==> src/rtl/fp_add_arbiter.sv <==
// ---------------------------------------------------------------------------
// fp_add_arbiter
//
// Shares one pipelined floating-point summator between two requesters.
// A requester presents an operand pair with reqK_vld_i. The arbiter grants it
// combinationally through reqK_rdy_o, and registers the granted pair onto the
// summator inputs. A tag shift register carries {valid, requester id}
// alongside the summator's fixed pipeline, so each result returns to its
// owner. The result is strobed for exactly one cycle, with no backpressure.
//
// Timing for a handshake at clock edge T:
//   cycle T+1            : fpu_vld_o = 1, fpu_a_o/fpu_b_o = granted operands
//   cycle T+1+LATENCY    : summator drives the answer on fpu_res_i/fpu_status_i
//   cycle T+LATENCY+2    : respK_vld_o = 1 with resp_res_o/resp_status_o
//
// Parameters
//   LATENCY        cycles from fpu_vld_o to a valid fpu_res_i (must be >= 1)
//
// Ports
//   clk_i          clock, rising edge
//   rst_i          asynchronous active-high reset
//   req0_vld_i     requester 0 has an operand pair
//   req0_a_i/b_i   requester 0 operands (IEEE-754 single, 32 bits)
//   req0_rdy_o     grant for requester 0
//   req1_vld_i     requester 1 has an operand pair
//   req1_a_i/b_i   requester 1 operands
//   req1_rdy_o     grant for requester 1
//   resp0_vld_o    one-cycle result strobe for requester 0
//   resp1_vld_o    one-cycle result strobe for requester 1
//   resp_res_o     result, shared by both response channels
//   resp_status_o  summator status belonging to resp_res_o
//   fpu_vld_o      summator vld_i
//   fpu_a_o/b_o    summator a_i / b_i
//   fpu_res_i      summator answer_o
//   fpu_status_i   summator num_status_o
//   busy_o         high while any operation is in flight
//
// Configuration macro
//   FP_ARB_ROUND_ROBIN_EN  when defined, a tie goes to the requester that was
//                          not granted last. When undefined, requester 0
//                          always wins a tie and no last-grant state exists.
// ---------------------------------------------------------------------------
module fp_add_arbiter #(
    parameter int LATENCY = 3
) (
    input  logic        clk_i,
    input  logic        rst_i,
    input  logic        req0_vld_i,
    input  logic [31:0] req0_a_i,
    input  logic [31:0] req0_b_i,
    output logic        req0_rdy_o,
    input  logic        req1_vld_i,
    input  logic [31:0] req1_a_i,
    input  logic [31:0] req1_b_i,
    output logic        req1_rdy_o,
    output logic        resp0_vld_o,
    output logic        resp1_vld_o,
    output logic [31:0] resp_res_o,
    output logic [1:0]  resp_status_o,
    output logic        fpu_vld_o,
    output logic [31:0] fpu_a_o,
    output logic [31:0] fpu_b_o,
    input  logic [31:0] fpu_res_i,
    input  logic [1:0]  fpu_status_i,
    output logic        busy_o
);

    // Stage 0 of the tag register lines up with fpu_vld_o.
    // Stage LATENCY lines up with the summator answer.
    localparam int TAG_MSB = LATENCY;

    logic              grant0;
    logic              grant1;
    logic              handshake;
    logic              tieGoesTo0;

    logic              fpuVld_q,   fpuVld_d;
    logic [31:0]       fpuA_q,     fpuA_d;
    logic [31:0]       fpuB_q,     fpuB_d;
    logic [TAG_MSB:0]  tagVld_q,   tagVld_d;
    logic [TAG_MSB:0]  tagId_q,    tagId_d;
    logic              resp0Vld_q, resp0Vld_d;
    logic              resp1Vld_q, resp1Vld_d;
    logic [31:0]       respRes_q,  respRes_d;
    logic [1:0]        respSt_q,   respSt_d;

`ifdef FP_ARB_ROUND_ROBIN_EN
    // Holds the id of the requester granted most recently.
    // Reset to 1 so requester 0 wins the first tie.
    logic              lastGrant_q, lastGrant_d;

    assign tieGoesTo0 = lastGrant_q;

    always_comb begin
        lastGrant_d = lastGrant_q;
        if (handshake) begin
            lastGrant_d = grant1;
        end
    end

    always_ff @(posedge clk_i or posedge rst_i) begin
        if (rst_i) begin
            lastGrant_q <= 1'b1;
        end else begin
            lastGrant_q <= lastGrant_d;
        end
    end
`else
    assign tieGoesTo0 = 1'b1;
`endif

    // Combinational grant. Reset forces both grants low so that nothing
    // can be accepted while the pipeline is being cleared.
    always_comb begin
        grant0 = 1'b0;
        grant1 = 1'b0;
        if (!rst_i) begin
            if (req0_vld_i && (!req1_vld_i || tieGoesTo0)) begin
                grant0 = 1'b1;
            end else if (req1_vld_i) begin
                grant1 = 1'b1;
            end
        end
    end

    assign handshake = grant0 | grant1;

    // Next-state logic for the issue registers, the tag pipeline and the
    // response registers. The summator never stalls, so tags shift every
    // cycle. The operand registers keep their old value when idle.
    always_comb begin
        fpuVld_d   = handshake;
        fpuA_d     = fpuA_q;
        fpuB_d     = fpuB_q;
        if (grant1) begin
            fpuA_d = req1_a_i;
            fpuB_d = req1_b_i;
        end else if (grant0) begin
            fpuA_d = req0_a_i;
            fpuB_d = req0_b_i;
        end

        tagVld_d   = {tagVld_q[TAG_MSB-1:0], handshake};
        tagId_d    = {tagId_q[TAG_MSB-1:0], grant1};

        resp0Vld_d = tagVld_q[TAG_MSB] & ~tagId_q[TAG_MSB];
        resp1Vld_d = tagVld_q[TAG_MSB] &  tagId_q[TAG_MSB];
        respRes_d  = respRes_q;
        respSt_d   = respSt_q;
        if (tagVld_q[TAG_MSB]) begin
            respRes_d = fpu_res_i;
            respSt_d  = fpu_status_i;
        end
    end

    // Asynchronous reset drops every in-flight tag. Results that the
    // summator is still computing then return with no owner and are ignored.
    always_ff @(posedge clk_i or posedge rst_i) begin
        if (rst_i) begin
            fpuVld_q   <= 1'b0;
            fpuA_q     <= '0;
            fpuB_q     <= '0;
            tagVld_q   <= '0;
            tagId_q    <= '0;
            resp0Vld_q <= 1'b0;
            resp1Vld_q <= 1'b0;
            respRes_q  <= '0;
            respSt_q   <= 2'b00;
        end else begin
            fpuVld_q   <= fpuVld_d;
            fpuA_q     <= fpuA_d;
            fpuB_q     <= fpuB_d;
            tagVld_q   <= tagVld_d;
            tagId_q    <= tagId_d;
            resp0Vld_q <= resp0Vld_d;
            resp1Vld_q <= resp1Vld_d;
            respRes_q  <= respRes_d;
            respSt_q   <= respSt_d;
        end
    end

    assign req0_rdy_o    = grant0;
    assign req1_rdy_o    = grant1;
    assign fpu_vld_o     = fpuVld_q;
    assign fpu_a_o       = fpuA_q;
    assign fpu_b_o       = fpuB_q;
    assign resp0_vld_o   = resp0Vld_q;
    assign resp1_vld_o   = resp1Vld_q;
    assign resp_res_o    = respRes_q;
    assign resp_status_o = respSt_q;
    assign busy_o        = (|tagVld_q) | fpuVld_q;

endmodule

==> config.mk <==
export PLATFORM = ihp-sg13g2
export DESIGN_NAME = fp_add_arbiter
export DESIGN_NICKNAME = d
export VERILOG_FILES = /design/src/rtl/fp_add_arbiter.sv
export SDC_FILE = /design/constraint.sdc
export NUM_CORES = 1
export LEC_CHECK = 0
export BUFFER_PORTS_ARGS = -buffer_cell sg13g2_buf_2
export CAP_MARGIN = 20
export CORE_MARGIN = 24
export CORE_UTILIZATION = 50
export CTS_BUF_LIST = sg13g2_buf_16
export DETAILED_ROUTE_END_ITERATION = 16
export PLACE_DENSITY = 0.85
export SYNTH_ARGS = -nofsm -noshare
export SYNTH_HDL_FRONTEND = slang
export SYNTH_SLANG_ARGS = --single-unit
==> constraint.sdc <==
create_clock -name clk_i -period 5.7 [get_ports clk_i]
set_input_delay 0.285 -clock clk_i [delete_from_list [all_inputs] [get_ports clk_i]]
set_output_delay 0.285 -clock clk_i [all_outputs]
set_load 0.01 [all_outputs]
### Yosys cells after proc, flatten, opt, wreduce, memory -nomap -nowiden

Cells that the tools add are included.

| storage, ports and cells | value |
|---|---|
| input bits | 166 |
| logic and storage cells | 25 |
| register bits | 109 |
| output and inout port bits | 104 |

| cells by class | value |
|---|---|
| reduce and logical (&&, ||, !) cells | 2 |
| bitwise operators | 5 |
| multiplexer cells | 9 |

Operator list:

| cell | count |
|---|---|
| $mux W32 | 4 |
| $mux W1 | 5 |
| $reduce_or A4 Y1 | 1 |
| $and A1 B1 Y1 | 2 |
| $or A1 B1 Y1 | 2 |
| $reduce_bool A2 Y1 | 1 |
| $not A1 Y1 | 1 |

### Longest topological paths before layout

Gate-level depths: netlist of run 1.

| logic depth | value |
|---|---|
| depth in word-level cells | 4 |
| gate-level depth with buffers | 5 |
| gate-level depth less buffers | 3 |

### Worst setup path after synthesis of run 1

OpenSTA, ideal clock, no wires.

| timing path | value |
|---|---|
| path type | input to register |
| start | in rst_i |
| end | reg fpuB_q[10] (netlist: fpu_b_o[10]) |
| required time | 5.482 ns |
| stages | 3 |
| slack | 3.291 ns |
| path buffers | 1 |
| arrival time | 2.190 ns |
| library setup time | 0.218 ns |
| path through | inv_1 -> buf_1 -> a22oi_1 |

| between the ends | value |
|---|---|
| longest elaborated chain between the ends | 2 |
| elaborated cells on any way between the ends | 4 |
| classes of those cells | mux: 3; reduce/logical: 1 |

Ends and longest elaborated chain:

| item | line | RTL |
|---|---|---|
| start, declared | 47 | `input logic rst_i,` |
| $mux W1 | 117 | `if (!rst_i) begin` |
| $mux W32 or $reduce_bool A2 Y1 (tied branches) | n/a |  |
| end signal, assigned | 172 | `fpuB_q <= fpuB_d;` |
| end, declared | 79 | `logic [31:0] fpuB_q, fpuB_d;` |

Several ways; a longest one is shown, not always the timed one.
A chain may end at the register's enable or synchronous reset.

### Worst setup path in the final report of run 1

| timing path | value |
|---|---|
| start | in req0_vld_i |
| end | reg fpuB_q[24] (netlist: fpu_b_o[24]) |

| between the ends | value |
|---|---|
| longest elaborated chain between the ends | 3 |
| elaborated cells on any way between the ends | 6 |
| classes of those cells | mux: 5; reduce/logical: 1 |

Ends and longest elaborated chain:

| item | line | RTL |
|---|---|---|
| start, declared | 48 | `input logic req0_vld_i,` |
| $mux W1 | 118 | `if (req0_vld_i && (!req1_vld_i \|\| tieGoesTo0)) begin` |
| $mux W1 | 117 |  |
| $mux W32 or $reduce_bool A2 Y1 (tied branches) | n/a |  |

Several ways; a longest one is shown, not always the timed one.

==> results.cfg, run 1 <==
[clock_network]
postCtsResizedCells = 0
ctsHoldBuffers = 0
clockBufferDepth = 2
numCtsBuffers = 17
cts_sinks = 108
cts_setup_buffers = 0
path_clk_slew_ps = 30
cts_tree = done
h-tree-depth = 4
clock_latency_ps = 210
cts-root-buf = buf_16

[timing]
post-route-period-util_pct = 28.0
timing.final.setup_violations = 0
finalHoldViolations = 0
clock.fmax_mhz = 627
rsz0062_at_grt = false
setup_tns_ps = 0
drv_fanout = 1
final_max_slew_viol_count = 0
layout_min_cycle_time_ps = 1590
skew_ps = 7.16
tightestPinTransition_ps = 394
slew-limit-headroom_pct = 84.3

[die]
rows = 34
io_pins = 270
core_um2 = 16800
die_h_um = 179
die_w_um = 179
tap_cells = 0
initial_core_util_pct = 51.0
die_area_um2 = 32100

[route]
ant_nets = 0
dr_wl_metal3_mm = 11.1
vias = 4255
top_layer_used = Metal4
wl_metal4_um = 365
drc = 0
drt_pass1_iterations = 4
vias_per_cell = 5.61
drt-total-wl_mm = 23.5
first_iter_violations = 182
wire_per_inst_um = 31.1
drt-metal2-wl_mm = 12.0

[placed_design]
place.gp.congestion = 0.611
place_hpwl_mm = 19.9
port_buffers = 269
place_area_um2 = 11100

[synth]
synth.largest_area_cell = dfrbpq_1
synthCells = 439
ys_seq_elements = 108
netlist_area_um2 = 8590
yosys-top-cells-count = 108 x dfrbpq_1, 66 x inv_1, 65 x nand2b_1, 65 x o21ai_1, 64 x a22oi_1
synthFlopType = dfrbpq_1
syn_area_per_cell_um2 = 19.6
ys_seq_area_share_pct = 61.6
synth_top_area_share_pct = 61.6
synth.distinct_cells = 14
yosys_warnings = 1
synth.most_common_cell = dfrbpq_1
synth_nets = 605
synth_area_leaders = dfrbpq_1 62%, a22oi_1 8.1%, mux2_1 7.2%

[layout]
seq_area_um2 = 5290
nets = 922
multiInputGateArea_um2 = 2540
post_route_cells_drive_above_1_share_pct = 37.7
design_area_um2 = 11900
fill_cells = 759
area_growth_pct = 38.1
diodes = 0

[grt]
grt_pass1_vias = 4539
grt.total_usage_pct = 9.58
grt_overflow = 0
grt_start_max_net_pins = 17
antenna_found_initial = 0
grt_first_pass_wirelength_mm = 33.7

[worst_hold_path]
hp-class = flip-flop to flip-flop

[power_and_ir_drop]
p_per_area_nw_per_um2 = 171
p_leak_nw = 411
p_comb_share_pct = 12.4
p_seq_share_pct = 56.0
power.switching_w = 0.000363
power_switching_share_pct = 17.9
max-vdd-ir-drop_mv = 1.44
cellInternalPower_w = 0.00166
pwr-share-clk_pct = 31.6

[worst_setup_path]
worst-path-max-fanout = 8
worstPathArrival_ps = 1670
worst-setup-path-type = primary input to flip-flop
worstSetupEndpointType = flip-flop
cp-start-kind = primary input
required_ps = 5780

[flow_run]
cap_violations = 0

[run_status]
violations = max-fanout violations
outcome = complete, but fails checks
[path summary, 6_finish.rpt]
kind | end | from | cells past startpoint | slack, ps
min in group asynchronous | tagId_q[3] | rst_i | 3 | 530
max in group asynchronous | fpu_a_o[12] | rst_i | 6 | 4420
setup reg to reg | resp_res_o[4] | tagVld_q[3] | 3 | 4650
hold / removal | tagId_q[1] | tagId_q[0] | 0 | 190
setup / recovery | fpu_b_o[24] | req0_vld_i | 8 | 4110
hold reg to reg | tagId_q[1] | tagId_q[0] | 0 | 190
[power groups by stage]
| stage | clock network [W] | registers, W | logic, W |
|---|---|---|---|
| after global placement | 0 | 0.00114 | 0.000244 |
| after CTS | 0.000651 | 0.00113 | 0.000253 |
| after detailed placement | 0 | 0.00114 | 0.000251 |
| after floorplan | 0 | 0.00116 | 0.0000980 |
| after global routing | 0.000676 | 0.00114 | 0.000274 |
| final | 0.000641 | 0.00113 | 0.000251 |
[per-layer routing]
layer,GRT usage (%),up-vias
Metal2,23.3,1981
Metal3,15.8,67
Metal4,0,0
Metal1,-,2207
Metal5,0,-
[sequential cells by signal, summed over array words and instances, names as in the netlist]
signal,flops
tagVld_q,4
fpu_b_o,32
resp1_vld_o,1
resp_status_o,2
tagId_q,4
resp_res_o,32
resp0_vld_o,1
fpu_a_o,32
[worst max-delay path: stages]
cell     delay [ps]
buf_2            60
buf_1           120
o21ai_1         350
buf_1           230
buf_1           160
buf_1           160
buf_1           190
a22oi_1         110
[through the flow]
| step | cells | util, % | power (W) | setup slack [ps] | hold slack [ps] |
|---|---|---|---|---|---|
| 3_3_place_gp | 737 | 65.8 | 0.00138 | 4010 | 185 |
| 4_1_cts | 758 | 70.5 | 0.00204 | 4140 | 192 |
| 3_5_place_dp | 737 | 65.8 | 0.00139 | 3910 | 184 |
| 6_report | 758 | 70.5 | 0.00203 | 4110 | 191 |
| 5_1_grt | 758 | 70.5 | 0.00209 | 3980 | 191 |
| 2_1_floorplan | 439 | - | 0.00126 | 3170 | 184 |
[cell usage in the layout (no fill, tap or decap)]
cell type,Yosys,final
buf_2,6,269
dfrbpq_1,108,108
inv_1,66,70
o21ai_1,65,65
nand2b_1,65,65
a22oi_1,64,64
buf_1,13,61
mux2_1,34,34
buf_16,0,17
nor2b_1,2,2
nor2_1,1,1
or4_1,1,1
and2_1,1,1
[area by class of cell]
type | instances | area share (%)
clock buffers | 17 | 6.50
clock inverters | 4 | 0.183
inverters | 66 | 3.03
multi-input cells | 233 | 21.4
flip-flops and latches | 108 | 44.6
repair buffers | 330 | 24.3
[cell families after synthesis]
kind of cell	synth area share [%]
mux	7.18
flops	61.6
simple gates	7.43
compound gates	14.9
buf+inv	8.85
(Power assumes the default switching activity.)
==> inputs of run 2 (changes only) <==
CORE_UTILIZATION = 42   (was 50)
PLACE_DENSITY = 0.76   (was 0.85)
clock period = 1.4 ns   (was 5.7 ns; I/O delays follow)
==> run 2 against run 1 <==
Combinational power grew to 4.1 times the previous value. Clock power rose to 4.1 times the previous value. Wire length increased by 1.9%. The run still ends with max-fanout violations unresolved. Final cell count is 1.2% higher.
==> results.cfg, run 2 (same netlist as run 1, synthesis figures left out) <==
[flow_run]
cap_violations = 0

[layout]
final-instance-count-excl-fill = 767
area_growth_pct = 39.3
design_area_um2 = 12000
diodes = 0
nets = 931
post_route_cells_drive_above_1_share_pct = 37.9
layout_common_cells = 272 x buf_2, 108 x dfrbpq_1, 70 x inv_1
final_core_util_pct = 60.0
final_common_cell = buf_2

[route]
vias = 4269
drt-metal2-wl_mm = 13.5
ant_nets = 0
wl_metal4_um = 322
drt-total-wl_mm = 24.0
first_iter_violations = 271
vias_per_cell = 5.57
drc = 0
drt_pass1_iterations = 4
wire_per_inst_um = 31.3
dr_wl_metal3_mm = 10.1

[worst_setup_path]
worstPathArrival_ps = 930
required_ps = 1330
worst-path-max-fanout = 8
cp-start-kind = primary input
worstSetupEndpointType = primary output
worst-setup-path-type = primary input to primary output

[power_and_ir_drop]
p_leak_nw = 590
p_per_area_nw_per_um2 = 690
max-vdd-ir-drop_mv = 19.8
pwr-share-clk_pct = 31.6
cellInternalPower_w = 0.00678
power_switching_share_pct = 17.9
finalPower_w = 0.00826
p_seq_share_pct = 55.9
p_comb_share_pct = 12.5
power.switching_w = 0.00148

[timing]
layout_min_cycle_time_ps = 996
post-route-period-util_pct = 71.1
final_max_slew_viol_count = 0
drv_fanout = 1
skew_ps = 2.52
finalHoldViolations = 0
rsz0062_at_grt = false
tightestPinTransition_ps = 237
slew-limit-headroom_pct = 90.5
setup_tns_ps = 0
clock.fmax_mhz = 1000
timing.final.setup_violations = 0

[grt]
grt.total_usage_pct = 8.57
grt_overflow = 0
grt_start_max_net_pins = 17
grt_first_pass_wirelength_mm = 34.5
antenna_found_initial = 0
grt_pass1_vias = 4570

[die]
die_area_um2 = 36500
tap_cells = 0
initial_core_util_pct = 43.1
die_w_um = 191
rows = 37
io_pins = 270
core_um2 = 19900
die_h_um = 191

[run_status]
violations = max-fanout violations
outcome = complete, but fails checks

[clock_network]
cts_sinks = 108
clockBufferDepth = 2
clock_latency_ps = 210
ctsHoldBuffers = 0
postCtsResizedCells = 0
path_clk_slew_ps = 30
h-tree-depth = 4
numCtsBuffers = 17
cts-root-buf = buf_16
cts_tree = done
cts_setup_buffers = 0

[placed_design]
place_area_um2 = 11200
dp_cells = 746
place_hpwl_mm = 20.3
port_buffers = 269
place.gp.congestion = 0.614

[worst_hold_path]
hp-class = primary input to flip-flop
[run 2: metrics by stage]
| step | setup WS, ps | hold WS, ps |
|---|---|---|
| 6_report | 404 | 19.5 |
| 5_1_grt | 321 | 10.7 |
| 4_1_cts | 406 | 2.09 |
| 3_5_place_dp | 344 | 184 |
| 3_3_place_gp | 402 | 185 |
| 2_1_floorplan | 23.1 | 156 |
[run 2: worst max-delay path: stages]
cell      delay [ps]
buf_2             70
nand2b_1         220
buf_2            180
buf_1            150
nor2_1           120
buf_2            120
[run 2: per-layer routing]
layer / share of wire [%] / up-vias / global-route usage [%]
Metal5: 0 / - / 0
Metal3: 42 / 59 / 12.8
Metal1: - / 2229 / -
Metal4: 1.3 / 0 / 0
Metal2: 56 / 1981 / 22.5
[run 2: cell type report]
type / instances / area [um^2]
clock buffers: 17 / 771
clock inverters: 4 / 21.8
fillers: 1033 / 7970
inverters: 66 / 359
multi-input cells: 233 / 2540
flip-flops and latches: 108 / 5290
repair buffers: 339 / 2990
[run 2: path summary, 6_finish.rpt]
kind                                        to        start  depth (start not counted)  slack, ps
worst max-delay path                req1_rdy_o   req0_vld_i                          6        400
worst min-delay path                tagId_q[0]        rst_i                          2         20
worst max register to register  resp_res_o[14]  tagVld_q[3]                          3        470
worst min register to register      tagId_q[2]   tagId_q[1]                          0        190
max in group asynchronous       resp_res_o[14]        rst_i                          4        620
min in group asynchronous          fpu_a_o[31]        rst_i                          3        420
[run 2: power groups by stage]
stage	Clock (W)	Sequential [W]	Combinational [W]
after global placement	0	0.00463	0.00101
final	0.00261	0.00462	0.00103
after floorplan	0	0.00470	0.000398
after detailed placement	0	0.00464	0.00103
after global routing	0.00276	0.00465	0.00112
after CTS	0.00266	0.00462	0.00104
